--- src/rtl/user_id_serializer.sv ---
// Hardwired user ID words with a bit-serial valid/ready readout engine; word 0 also drives mask_rev.
// Optional macro USER_ID_OVERRIDE_EN adds a lockable runtime override of word 0.
module user_id_serializer #(
    parameter int                          WIDTH     = 32,
    parameter int                          NUM_WORDS = 2,
    parameter logic [WIDTH*NUM_WORDS-1:0]  ID_VALUE  = {WIDTH*NUM_WORDS{1'b0}},
    parameter bit                          MSB_FIRST = 1'b1,
    parameter int                          IDXW      = (NUM_WORDS > 1) ? $clog2(NUM_WORDS) : 1
) (
    input  logic             wb_clk_i,
    input  logic             wb_rstn_i,
`ifdef USER_ID_OVERRIDE_EN
    input  logic [WIDTH-1:0] ovr_wdata,
    input  logic             ovr_we,
    input  logic             ovr_lock,
`endif
    output logic [WIDTH-1:0] mask_rev,
    input  logic             rd_req,
    input  logic [IDXW-1:0]  rd_idx,
    output logic             rd_busy,
    output logic             sdo,
    output logic             sdo_valid,
    input  logic             sdo_ready,
    output logic             rd_done,
    output logic             rd_err,
    output logic [1:0]       dbg_state
);

    localparam int CW = $clog2(WIDTH);

    typedef enum logic [1:0] {
        S_IDLE  = 2'd0,
        S_SHIFT = 2'd1,
        S_DONE  = 2'd2
    } state_t;

    state_t           state, state_nxt;
    logic [WIDTH-1:0] sr, sr_nxt;
    logic [CW-1:0]    cnt, cnt_nxt;
    logic             err_q, err_nxt;
    logic [WIDTH-1:0] word0;
    logic [WIDTH-1:0] load_word;
    logic [31:0]      idx_ext;
    logic             idx_ok;

`ifdef USER_ID_OVERRIDE_EN
    logic [WIDTH-1:0] ovr_reg;
    logic             ovr_valid;
    logic             locked;

    // A write in the same cycle as lock still lands; lock only blocks later writes.
    always_ff @(posedge wb_clk_i or negedge wb_rstn_i) begin
        if (!wb_rstn_i) begin
            ovr_reg   <= '0;
            ovr_valid <= 1'b0;
            locked    <= 1'b0;
        end else begin
            if (ovr_we && !locked) begin
                ovr_reg   <= ovr_wdata;
                ovr_valid <= 1'b1;
            end
            if (ovr_lock) begin
                locked <= 1'b1;
            end
        end
    end

    assign word0 = ovr_valid ? ovr_reg : ID_VALUE[WIDTH-1:0];
`else
    assign word0 = ID_VALUE[WIDTH-1:0];
`endif

    assign mask_rev = word0;

    assign idx_ext = 32'(rd_idx);
    assign idx_ok  = (idx_ext < 32'(NUM_WORDS));

    always_comb begin
        load_word = word0;
        for (int i = 1; i < NUM_WORDS; i++) begin
            if (idx_ext == 32'(i)) begin
                load_word = ID_VALUE[i*WIDTH +: WIDTH];
            end
        end
    end

    always_ff @(posedge wb_clk_i or negedge wb_rstn_i) begin
        if (!wb_rstn_i) begin
            state <= S_IDLE;
            sr    <= '0;
            cnt   <= '0;
            err_q <= 1'b0;
        end else begin
            state <= state_nxt;
            sr    <= sr_nxt;
            cnt   <= cnt_nxt;
            err_q <= err_nxt;
        end
    end

    always_comb begin
        state_nxt = state;
        sr_nxt    = sr;
        cnt_nxt   = cnt;
        err_nxt   = 1'b0;
        case (state)
            S_IDLE: begin
                if (rd_req) begin
                    if (idx_ok) begin
                        sr_nxt    = load_word;
                        cnt_nxt   = CW'(WIDTH - 1);
                        state_nxt = S_SHIFT;
                    end else begin
                        err_nxt = 1'b1;
                    end
                end
            end
            S_SHIFT: begin
                // sdo_valid is always high here, so ready alone completes the handshake.
                if (sdo_ready) begin
                    sr_nxt = MSB_FIRST ? {sr[WIDTH-2:0], 1'b0} : {1'b0, sr[WIDTH-1:1]};
                    if (cnt == '0) begin
                        state_nxt = S_DONE;
                    end else begin
                        cnt_nxt = cnt - 1'b1;
                    end
                end
            end
            S_DONE: begin
                state_nxt = S_IDLE;
            end
            default: begin
                state_nxt = S_IDLE;
            end
        endcase
    end

    assign sdo_valid = (state == S_SHIFT);
    assign sdo       = sdo_valid & (MSB_FIRST ? sr[WIDTH-1] : sr[0]);
    assign rd_busy   = (state != S_IDLE);
    assign rd_done   = (state == S_DONE);
    assign rd_err    = err_q;
    assign dbg_state = state;

endmodule

--- config.mk ---
export PLATFORM = asap7
export DESIGN_NAME = user_id_serializer
export DESIGN_NICKNAME = d
export VERILOG_FILES = /design/src/rtl/user_id_serializer.sv
export SDC_FILE = /design/constraint.sdc
export NUM_CORES = 1
export LEC_CHECK = 0
export BUFFER_PORTS_ARGS = -buffer_cell BUFx2_ASAP7_75t_R
export CAP_MARGIN = 20
export CORE_MARGIN = 2
export CORE_UTILIZATION = 48
export CORNER = BC
export DETAILED_ROUTE_END_ITERATION = 10
export PLACE_DENSITY_LB_ADDON = 0.1
export SYNTH_ARGS = -nofsm -noshare
export SYNTH_HDL_FRONTEND = slang
export SYNTH_SLANG_ARGS = --single-unit
--- constraint.sdc ---
# times in ps, capacitances in fF
create_clock -name wb_clk_i -period 220 [get_ports wb_clk_i]
set_input_delay 22 -clock wb_clk_i [delete_from_list [all_inputs] [get_ports wb_clk_i]]
set_output_delay 22 -clock wb_clk_i [all_outputs]
set_load 0.5 [all_outputs]
# Word level (Yosys, flattened, before mapping)
# Index checks and enable logic that the tools add are counted.
# classes
add_sub_neg,1
n_mul,0
div,0
n_lt_le_gt_ge,1
eq_ne,7
shifts,0
mux,17
n_bitwise,1
reduce_logical,7
# ops
operator,count
32-bit two-way mux,3
32-bit case mux with 2 select lines,1
5-bit two-way mux,4
5-bit case mux with 2 select lines,1
2-bit two-way mux,4
4-bit AND reduction,2
"2-bit inequality test, second input constant",3
5-bit zero test,1
5-bit AND reduction,1
"5-bit by 1-bit subtractor with 5-bit output, second input constant",1
"2-bit by 1-bit inequality test with 1-bit output, second input constant",2
2-bit case mux with 2 select lines,1
2-bit nonzero test,2
1-bit two-way mux,3
"2-bit by 1-bit equality test with 1-bit output, second input constant",1
"2-bit equality test, second input constant",1
2-bit zero test,1
"1-bit by 2-bit < comparator with 1-bit output, second input constant",1
1-bit bitwise AND,1
# word_totals
regBits,40
latch_bits,0
ramBits,0
mem_bits_ro,0
output_inout_bits,39
n_memories,0

# Depth between registers and ports, before layout
# Gate-level depths: netlist of run 1.
# depth
word_depth,4
ltp_mapped,5
depth_no_buf,4

# Worst setup path before layout of run 1
# OpenSTA, ideal clock, no wires.
# synth_timing
path_kind,reg-to-reg
start,register cnt[0]
end,register cnt[0]
arrival_ps,132.0
t_required_ps,205.3
setup_slack_ps,73.4
path_stages_with_launch,5
path_buffers,0
period_less_slack_ps,146.6
path_cell_list,DFFASRHQNx1 AND3x4 AO211x2 OR2x2 OA21x2
# synth_via
elab_chain_len,4
# synth_rtl
item,line,text
from (decl),39,"logic [CW-1:0] cnt, cnt_nxt;"
from (signal assigned),96,cnt <= cnt_nxt;
5-bit by 1-bit subtractor with 5-bit output,125,cnt_nxt = cnt - 1'b1;
5-bit two-way mux,122,if (cnt == '0) begin
5-bit two-way mux,120,if (sdo_ready) begin
5-bit case mux with 2 select lines,106,case (state)
# Parallel ways exist; a longest one is shown, timed or not. The select of a mux whose other input is x is not followed.
# A chain may end at the register's enable or synchronous reset.

# Worst setup path after layout of run 1
# layout_timing
start,register state[1] (netlist: dbg_state[1])
end,output port rd_done
# layout_via
elab_chain_len,1
# layout_rtl
item,line,text
from (decl),37,"state_t state, state_nxt;"
from (signal assigned),94,state <= state_nxt;
2-bit equality test,141,assign rd_done = (state == S_DONE);
to (decl),24,"output logic rd_done,"
# No other way between the ends.

==> results of run 1 <==
[worst paths after layout]
path,start,to,slack [ps],cells past startpoint
setup / recovery,dbg_state[1],rd_done,52,3
hold / removal,wb_rstn_i,cnt[2],1,2
setup reg to reg,dbg_state[0],cnt[2],60,4
hold reg to reg,cnt[4],cnt[4],49,1
max in group asynchronous,wb_rstn_i,dbg_state[1],207,2
min in group wb_clk_i,rd_req,cnt[4],10,3
[per-stage QoR]
stage	power (mW)	area [um2]	setup slack (ps)	hold slack (ps)	util
5_1_grt	0.2037	10.32	47.77	2.151	0.5827
2_1_floorplan	0.1568	11.24	73.39	5.097	-
4_1_cts	0.1962	10.32	52.65	1.985	0.5827
3_3_place_gp	0.1531	9.958	59.76	27.30	0.5621
3_5_place_dp	0.1540	9.958	60.63	27.30	0.5621
6_report	0.1966	10.32	52.23	1.252	0.5827
[critical path: stages (launching register included)]
cell         delay, ps
DFFASRHQNx1         67
INVx3               18
AND2x2              18
BUFx2               13
[flip-flops by register name, summed over array words and instances, names as in the netlist]
signal     cells
dbg_state      2
cnt            5
[power by group through the flow]
stage | logic, mW | clock network [mW] | registers, mW
6_report | 0.0712 | 0.0426 | 0.0828
4_1_cts | 0.0706 | 0.0426 | 0.0830
3_3_place_gp | 0.0693 | 0 | 0.0838
3_5_place_dp | 0.0700 | 0 | 0.0840
5_1_grt | 0.0755 | 0.0439 | 0.0843
2_1_floorplan | 0.0802 | 0 | 0.0765
[synthesized netlist by cell type]
master        n  area, um2
AOI21x1       1     0.1166
BUFx2        34      2.479
OR3x1         4     0.3499
AND3x4        1     0.2041
AND2x4        2     0.2916
AO211x2       1     0.2333
AND3x2        1     0.1021
BUFx4f        1     0.1166
TIEHIx1       1    0.04374
AOI211x1      1     0.1750
NAND3x1       1     0.1604
AND5x1        1     0.1166
OA22x2        1     0.1458
DFFASRHQNx1   7      2.654
AND2x2        3     0.2624
OR3x2         1     0.1021
OR4x1         1     0.1021
TIELOx1       1    0.04374
INVx1         6     0.2624
INVx3         1    0.07290
OA21x2        3     0.3062
NAND2x1       3     0.2624
INVx4         1    0.08748
OR2x2         1    0.08748
AND4x1        4     0.4082
BUFx6f        1     0.1458
AO21x2        2     0.2041
[layout by cell type (no fill, tap or decap), drive strengths merged, types with 3 or more instances in the layout]
master | netlist | routed
AND2 | 5 | 5
AND4 | 4 | 4
TIEHI | 1 | 7
TIELO | 1 | 34
BUF | 36 | 13
INV | 8 | 8
NAND2 | 3 | 3
OR3 | 5 | 5
DFFASRHQN | 7 | 7
OA21 | 3 | 3
[logic make-up (layout without fill, tap and decap cells)]
group | after synthesis | in the layout | share of synthesized area
other | 2 | 41 | 0.009174
AOI/OAI and AO/OA | 9 | 9 | 0.1239
and+or+nand+nor | 23 | 23 | 0.2569
buffers and inverters | 44 | 21 | 0.3318
DFF | 7 | 7 | 0.2783
[final cells by class]
cell class,instances,area share
Sequential cell,7,0.2571
Timing Repair Buffer,9,0.06356
Clock buffer,4,0.02825
Tie cell,41,0.1737
Inverter,8,0.04096
Tap cell,30,0.08475
Multi-Input combinational cell,32,0.3517
[metal layers]
metal,track usage,share of wire
M7,0,0
M5,0.01734,0.054
M2,0.05849,0.33
M4,0.03603,0.20
M6,0,0
M3,0.06058,0.41
==> metrics.md, run 1 <==
| Metric | Value |
|---|---|
| Logic pwr share | 0.362 |
| Worst setup EP type | output pin |
| Clock Sink Count | 7 |
| Final Hold Fails | 0 |
| Cts repair resizes | 0 |
| Share of layout cells above drive strength 1 | 0.3069 |
| Initial core utilization | 0.5382 |
| H-tree depth | 1 |
| Slew Viols, Final | 0 |
| Fin Clk Skew | 1.222 ps |
| Chip width | 8.457 um |
| Largest net degree at the start of global routing | 11 |
| Clock Latency Late Sink | 27 ps |
| Setup violators final | 0 |
| Finished Layout Cells | 131 |
| First-pass GRT wire length | 296 um |
| Remaining antenna violation count | 0 |
| Outcome | finished, final reports clean |
| Register area share after synthesis | 0.2783 |
| Residual DRC | 0 |
| Actual slew at the worst max-slew pin | 77.40 ps |
| # port buffers | 8 |
| Number of top-level pins | 44 |
| Switching power | 0.07080 mW |
| Kind of critical path | reg -> out |
| Distinct cells, synth | 27 |
| Area growth from synthesis to layout | 8.260% |
| Final net count | 107 |
| Int Power | 0.1258 mW |
| #FFs+latches synth | 7 |
| DP Cell Count | 126 |
| Row cnt | 15 |
| CP required | 198 ps |
| Via-per-instance ratio | 4.611 |
| Routability cong. | 0.4868 |
| Post-route clock period utilization | 0.7626 |
| Leakage | 4.826 nW |
| Crit start category | flop |
| Sequential Area | 2.654 um2 |
| Warnings, synthesis | 1 |
| Root Driver | BUFx2 |
| Iter 0 DRT Violations | 4 |
| Synth Instances | 85 |
| Hold crit path type | in -> async |
| HPWL Detailed | 179.9 um |
| Core region area | 17.71 um2 |
| Gr usage total | 0.03451 |
| M3 wire length | 83 um |
| Antenna cells | 0 |
| Die Y | 8.457 um |
| Congestion Overflow GR | 0 |
| Routed wire length | 202 um |
| Vias in the first global route | 606 |
| Post-Syn Area | 9.535 um2 |
| Fillers | 113 |
| Setup_tns | 0 ps |
| Clk buf depth | 2 |
| Switching share of power | 0.3601 |
| Pwr dens | 19040 mW/mm2 |
| Via count | 604 |
| MaxCap Viol Count | 0 |
| RSZ-0062 raised after global routing | false |
| Synth Area per Inst | 0.1122 um2 |
| Max-slew headroom | 0.7581 |
| Multi-input logic area | 3.630 um2 |
| Sequential share of power | 0.421 |
| CTS clock-pin slew for the worst setup and hold paths | 12 ps |
| Average wire per standard cell | 1.542 um |
| Worst-path fanout max | 9 |
| DRT M2 WL | 67 um |
| CTS tree | built |
| # hold bufs at CTS | 1 |
| WL M4 | 40 um |
| Peak VDD IR | 5553 uV |
| Clock power share | 0.217 |
| Data arrival time of the critical path | 146 ps |
| Fmax | 5960 MHz |
| Full die area | 71.52 um2 |
| Cts bufs inserted | 3 |
| Post-CTS Setup Inserts | 0 |
| Final min period | 167.8 ps |
| Pre-antenna DRT Iters | 2 |
Power figures use the tool's default switching activity.
==> run 2: changes to the inputs <==
- ABC_AREA: default -> 1
- CORE_UTILIZATION: 48 -> 41
- clock period: 220 -> 150 ps (I/O delays scaled with it)
==> run 2 against run 1 <==
The flow now finishes with violations (negative setup slack). Register-to-register slack got worse by 61 ps. Synthesized cell count increased by 9.4%. Hold slack improved by 3.8 ps. Synthesized area increased by 8.3%. Sequential power increased by 29%. Total power increased by 99%. Die area increased by 14%. Clock skew increased by 0.43 ps. Final cell count increased by 27%. Setup slack got worse by 53 ps.
==> metrics.md, run 2 <==
| Metric | Value |
|---|---|
| Outcome | complete, but fails checks |
| Violated checks | negative setup slack |
| Commonest non-fill, non-tap cell in the layout | TIELOx1 |
| Pwr Total | 0.3904 mW (+99%) |
| Max-slew headroom | 0.8519 (+0.09381) |
| CP max stage cell | DFFASRHQNx1 |
| Post-route clock period utilization | 1.006 |
| # port buffers | 8 (unchanged) |
| Full die area | 81.31 um2 (+14%) |
| RSZ-0062 raised after global routing | true |
| Worst path cell trace | BUFx6f > INVx8 > NAND3x2 > NAND2x2 > OAI21x1 > NOR2x1 > NOR2x1 |
| Clock power share | 0.164 (-0.053) |
| Critical path buffer and inverter count | 2 (unchanged) |
| Commonest non-fill, non-tap cells in the layout | 34 x TIELOx1, 18 x BUFx3, 15 x BUFx2 |
| Average wire per standard cell | 1.404 um (-9.0%) |
| Final Hold Fails | 0 (unchanged) |
| Final min period | 151.0 ps |
| Distinct cells, synth | 20 (-26%) |
| Chip width | 9.017 um (+6.6%) |
| Routed wire length | 233 um (+15%) |
| Switching share of power | 0.4204 (+0.06025) |
| Gr usage total | 0.03450 (about the same) |
| Top post-synthesis cells by area | DFFASRHQNx1 26%, BUFx2 24%, NOR2x1 12% |
| Area growth from synthesis to layout | 32.76% |
| Kind of critical path | reg -> reg |
| Largest net degree at the start of global routing | 8 (-3) |
| Leakage | 7.317 nW (+52%) |
| Routability cong. | 0.4852 (-0.33%) |
| CP required | 164 ps (-34 ps) |
| Initial core utilization | 0.4577 (-0.08056) |
| Sequential share of power | 0.273 (-0.148) |
| Crit-path max cell delay | 43 ps (-24 ps) |
| Iter 0 DRT Violations | 1 (-3) |
| Synth Area per Inst | 0.1110 um2 (-1.0%) |
| Fmax | 6625 MHz |
| Via count | 711 (+18%) |
| Antenna cells | 0 (unchanged) |
| Clock Sink Count | 7 (unchanged) |
| HPWL Detailed | 201.5 um (+12%) |
| Hold Slack | 5.054 ps (+3.802 ps) |
| CTS clock-pin slew for the worst setup and hold paths | 12 ps (about the same) |
| Remaining antenna violation count | 0 (unchanged) |
| Pwr dens | 28480 mW/mm2 (+50%) |
| Register area share after synthesis | 0.2571 (-0.02123) |
| CTS tree | built |
| Async SR Flop Fraction | 1.000 (unchanged) |
| Worst setup EP type | flop |
| Top-count cell post-synth | BUFx2 |
| Residual DRC | 0 (unchanged) |
| Share of layout cells above drive strength 1 | 0.3561 (+0.04913) |
| Warnings, synthesis | 1 (unchanged) |
| H-tree depth | 1 (unchanged) |
| Share of the synthesized area in the top cell type | 0.2571 (-0.02123) |
| MaxCap Viol Count | 0 (unchanged) |
| Synth Instances | 93 (+9.4%) |
| Cts bufs inserted | 3 (unchanged) |
| Setup WS post-layout | -0.9508 ps (-53.18 ps) |
| Post-Syn Area | 10.32 um2 (+8.3%) |
| Data arrival time of the critical path | 165 ps (+19 ps) |
| Largest Register | cnt |
| Worst-path fanout max | 5 (-4) |
| Fin Clk Skew | 1.655 ps (+0.4324 ps) |
| Congestion Overflow GR | 0 (unchanged) |
| Setup violators final | 1 (+1) |
| Switching power | 0.1641 mW (+130%) |
| Largest area contributor in the netlist | DFFASRHQNx1 |
| Peak VDD IR | 8620 uV (+55%) |
| Crit start category | flop |
| Vias in the first global route | 712 (+17%) |
| Post-synth top cells | 34 x BUFx2, 14 x NOR2x1, 7 x DFFASRHQNx1, 7 x NAND2x1, 6 x AOI21x1 |
| Max FFs per register | 5 (unchanged) |
| Pre-antenna DRT Iters | 2 (unchanged) |
| Logic pwr share | 0.563 (+0.201) |
| #FFs+latches synth | 7 (unchanged) |
| Layout Utilization | 0.6076 (+0.02491) |
| Setup_tns | -0.9508 ps (-0.9508 ps) |
| Main synth FF type | DFFASRHQNx1 |
| Die Y | 9.017 um (+6.6%) |
| Critical path's most frequent cell | NOR2x1 |
| Via-per-instance ratio | 4.283 (-7.1%) |
| Final net count | 138 (+29%) |
| Area after DPL | 11.87 um2 (+19%) |
| Final std cell area, no fill | 13.71 um2 (+33%) |
| Row cnt | 17 (+2) |
| Actual slew at the worst max-slew pin | 47.38 ps (-30.02 ps) |
| Slew Viols, Final | 0 (unchanged) |
| Hold crit path type | in -> async |
| Crit-path leading delay family | simple AND/OR/NAND/NOR gates |
| Root Driver | BUFx2 |
| Clock Latency Late Sink | 28 ps (about the same) |
| Int Power | 0.2263 mW (+80%) |
| Clk buf depth | 2 (unchanged) |
| First-pass GRT wire length | 346 um (+17%) |
| Core region area | 22.56 um2 (+27%) |
| Number of top-level pins | 44 (unchanged) |
run 2: cell types whose count changed after synthesis, moves of 3 or more:
cell	delta
OA21x2	-3
OAI21x1	+5
OR3x1	-4
AOI21x1	+5
NOR2x1	+14
NAND2x1	+4
AND4x1	-4
run 2: through the flow:
stage	worst slack, ps	cells
final	-0.9508	166
after global routing	-6.722	166
after CTS	-0.05700	155
after detailed placement	0.3243	146
after global placement	1.066	146
after floorplan	1.278	132
run 2: timing repair:
action                                  CTS  global route
hold buffers                              3             0
setup buffers                             3            11
hold endpoints to repair                  8             0
endpoints found under the setup margin    5             5
pin swaps                                 1             4
resized for setup                         0             1
run 2: cells by family after synthesis:
| group | count (synthesis) | synth area share |
|---|---|---|
| AND/OR/NAND/NOR | 28 | 0.2881 |
| other | 2 | 0.008475 |
| buffers and inverters | 44 | 0.3136 |
| AO/OA/AOI/OAI | 12 | 0.1328 |
| flip-flops | 7 | 0.2571 |
run 2: worst register-to-register path, delay by kind of cell (launching register included):
kind,cells,stage delay (ps)
AND/OR/NAND/NOR,4,50
flip-flops,1,43
buffers and inverters,2,27
AO/OA/AOI/OAI,1,17
run 2: power by group through the flow:
stage               registers, mW  logic (mW)  clock network (mW)
floorplan                   0.110       0.158                   0
global route                0.108       0.232              0.0682
CTS                         0.107       0.183              0.0648
finish                      0.107       0.220              0.0640
global placement            0.108       0.184                   0
detailed placement          0.108       0.184                   0
run 2: per-layer routing:
layer | track usage | up-vias | routed length (um)
M7 | 0 | - | 0
M6 | 0 | 0 | 0
M5 | 0.01818 | 0 | 24
M4 | 0.01898 | 32 | 26
M3 | 0.07392 | 55 | 113
M2 | 0.05712 | 342 | 69
M1 | - | 282 | -
run 2: layout make-up:
cell class                 instances  area (um2)
clock buffer                       4      0.2916
tap                               34      0.9914
inverter                           8      0.4957
fill                             137       8.850
tie                               41       1.793
sequential                         7       2.654
timing repair buffer              32       2.814
multi-input combinational         40       4.666
run 2: worst paths after layout:
check | start | to | slack [ps] | cells past startpoint
max in group asynchronous | wb_rstn_i | cnt[2] | 133 | 3
setup reg to reg | dbg_state[0] | cnt[2] | -1 | 7
hold reg to reg | cnt[3] | cnt[3] | 56 | 3
setup / recovery | dbg_state[0] | cnt[2] | -1 | 7
min in group wb_clk_i | sdo_ready | dbg_state[0] | 7 | 3
hold / removal | wb_rstn_i | cnt[0] | 5 | 3
==> run 3: changes to the inputs <==
- BUFFER_PORTS_ARGS: -buffer_cell BUFx2_ASAP7_75t_R -> default
- CORE_UTILIZATION: 41 -> 55
- DONT_BUFFER_PORTS: default -> 1
==> run 3 against run 2 <==
The flow still finishes with violations (negative setup slack). Cell area down 5.6%. Count of clock-buffer cells in the layout unchanged. Critical endpoint is now sdo_valid. Fmax down 1.5%. Sequential power about the same. Hold slack better by 1.8 ps. Largest power group unchanged. Via count down 1.5%. Wire length unchanged. Critical path depth down 2. Sequential cell count unchanged. Total power down 2.4%. First-iteration DRC count up 100%.
==> metrics.md, run 3 (synthesis gave the netlist of run 2 again) <==
| Metric | Value |
|---|---|
| H-tree depth | 1 (unchanged) |
| Worst path cell trace | BUFx6f > INVx4 > NOR2x2 > BUFx6f > BUFx6f |
| Routability cong. | 0.5051 (+4.1%) |
| Data arrival time of the critical path | 138 ps (-27 ps) |
| Fillers | 109 (-20%) |
| Violated checks | negative setup slack |
| Share of layout cells above drive strength 1 | 0.3089 (-0.04712) |
| Number of top-level pins | 44 (unchanged) |
| Routed wire length | 233 um (unchanged) |
| Peak VDD IR | 7681 uV (-11%) |
| Row cnt | 15 (-2) |
| Levels on crit path | 5 (-2) |
| Area growth from synthesis to layout | 25.28% |
| Die Y | 8.332 um (-7.6%) |
| Fmax | 6528 MHz (-1.5%) |
| Post-route clock period utilization | 1.021 (+0.01497) |
| Worst-path fanout max | 4 (-1) |
| Final net count | 129 (-6.5%) |
| Worst setup EP type | output pin |
| Fin Clk Skew | 1.109 ps (-0.5456 ps) |
| Via count | 700 (-1.5%) |
| Outcome | complete, but fails checks |
| Pre-antenna DRT Iters | 3 (+1) |
| Gr usage total | 0.04318 (+0.008677) |
| Final Hold Fails | 0 (unchanged) |
| Congestion Overflow GR | 0 (unchanged) |
| Cts bufs inserted | 3 (unchanged) |
| Switching share of power | 0.4269 (+0.006498) |
| Area after DPL | 11.34 um2 (-4.4%) |
| Via-per-instance ratio | 4.575 (+6.8%) |
| Hold crit path type | in -> async |
| Commonest non-fill, non-tap cells in the layout | 34 x TIELOx1, 13 x NOR2x1, 12 x BUFx3 |
| Clock Latency Late Sink | 28 ps (about the same) |
| Iter 0 DRT Violations | 2 (+1) |
| Clock power share | 0.165 (about the same) |
| Int Power | 0.2183 mW (-3.5%) |
| CTS clock-pin slew for the worst setup and hold paths | 11 ps (about the same) |
| Max FFs per register | 5 (unchanged) |
| Full die area | 69.42 um2 (-15%) |
| RSZ-0062 raised after global routing | true |
| CP max stage cell | DFFASRHQNx1 |
| Crit-path max cell delay | 46 ps (+3 ps) |
| HPWL Detailed | 189.9 um (-5.8%) |
| Slew Viols, Final | 0 (unchanged) |
| Switching power | 0.1626 mW (-0.90%) |
| # port buffers | 0 (-8) |
| CTS tree | built |
| Setup_tns | -8.845 ps (-7.894 ps) |
| Multi-input logic area | 4.593 um2 (-1.6%) |
| First-pass GRT wire length | 365 um (+5.5%) |
| Initial core utilization | 0.5975 (+0.1398) |
| Max-slew headroom | 0.8570 (+0.005085) |
| Core region area | 17.28 um2 (-23%) |
| Clk buf depth | 2 (unchanged) |
| Residual DRC | 0 (unchanged) |
| Pre-CTS WS | -1.820 ps (-2.144 ps) |
| Root Driver | BUFx2 |
| Actual slew at the worst max-slew pin | 45.75 ps (-1.627 ps) |
| Setup WS post-layout | -3.196 ps (-2.245 ps) |
| Sequential share of power | 0.279 (+0.006) |
| Finished Layout Cells | 153 (-7.8%) |
| Logic pwr share | 0.556 (-0.007) |
| Pwr Total | 0.3809 mW (-2.4%) |
| Final std cell area, no fill | 12.93 um2 (-5.6%) |
| Critical path's most frequent cell | BUFx6f |
| Pwr dens | 29460 mW/mm2 (+3.4%) |
| Kind of critical path | reg -> out |
| Average wire per standard cell | 1.523 um (+8.5%) |
| Largest net degree at the start of global routing | 8 (unchanged) |
| Setup violators final | 5 (+4) |
| Largest Register | cnt |
| CP required | 135 ps (-29 ps) |
| Final min period | 153.2 ps (+2.245 ps) |
| Critical path buffer and inverter count | 4 (+2) |
| Reg2Reg Depth | 8 (+1) |
| Chip width | 8.332 um (-7.6%) |
| MaxCap Viol Count | 0 (unchanged) |
| Antenna cells | 0 (unchanged) |
| Clock Sink Count | 7 (unchanged) |
| Sequential Area | 2.654 um2 (unchanged) |
| Crit start category | flop |
| Vias in the first global route | 693 (-2.7%) |
| Commonest non-fill, non-tap cell in the layout | TIELOx1 |
| Remaining antenna violation count | 0 (unchanged) |
| Leakage | 6.796 nW (-7.1%) |
| Crit-path leading delay family | buffers and inverters |
| DP Cell Count | 136 (-6.8%) |
run 3: worst paths after layout:
| check | startpoint | endpoint | slack, ps |
|---|---|---|---|
| worst min register to register | cnt[1] | cnt[1] | 58 |
| min in group wb_clk_i | sdo_ready | dbg_state[0] | 8 |
| max in group asynchronous | wb_rstn_i | cnt[1] | 132 |
| worst max register to register | dbg_state[1] | cnt[1] | -2 |
| worst min-delay path | wb_rstn_i | cnt[3] | 7 |
| worst max-delay path | dbg_state[1] | sdo_valid | -3 |
run 3: timing repair:
action                                  in CTS  in global routing
gates resized for setup                      4                  0
setup buffers                                5                  2
hold buffers                                 6                  0
endpoints found under the hold margin        9                  0
endpoints found under the setup margin       5                  6
run 3: area by class of cell:
type / instances / share of cell area
inverter: 8 / 0.03946
timing repair buffer: 23 / 0.1714
tie: 41 / 0.1387
sequential: 7 / 0.2052
tap: 30 / 0.06764
clock buffer: 4 / 0.02255
multi-input combinational: 40 / 0.3551
run 3: power groups by stage:
stage / Combinational [mW] / Clock [mW] / Sequential, mW
final: 0.212 / 0.0629 / 0.106
after global routing: 0.223 / 0.0673 / 0.107
after CTS: 0.203 / 0.0640 / 0.106
after detailed placement: 0.176 / 0 / 0.108
after global placement: 0.175 / 0 / 0.108
after floorplan: 0.158 / 0 / 0.110
run 3: stage by stage:
stage,hold WS (ps),util
finish,6.861,0.7485
global route,5.794,0.7485
CTS,5.919,0.7384
detailed placement,-1.716,0.6565
global placement,-1.690,0.6565
floorplan,-1.904,-
run 3: routing by layer:
| metal | wire length, um | vias up | GRT usage |
|---|---|---|---|
| M1 | - | 264 | - |
| M2 | 73 | 345 | 0.08233 |
| M3 | 108 | 60 | 0.08296 |
| M4 | 31 | 31 | 0.02024 |
| M5 | 20 | 0 | 0.02652 |
| M6 | 0 | 0 | 0 |
| M7 | 0 | - | 0 |
run 3: worst min-delay path: stages:
cell	delay, ps
BUFx2	10
BUFx2	12
BUFx2	20
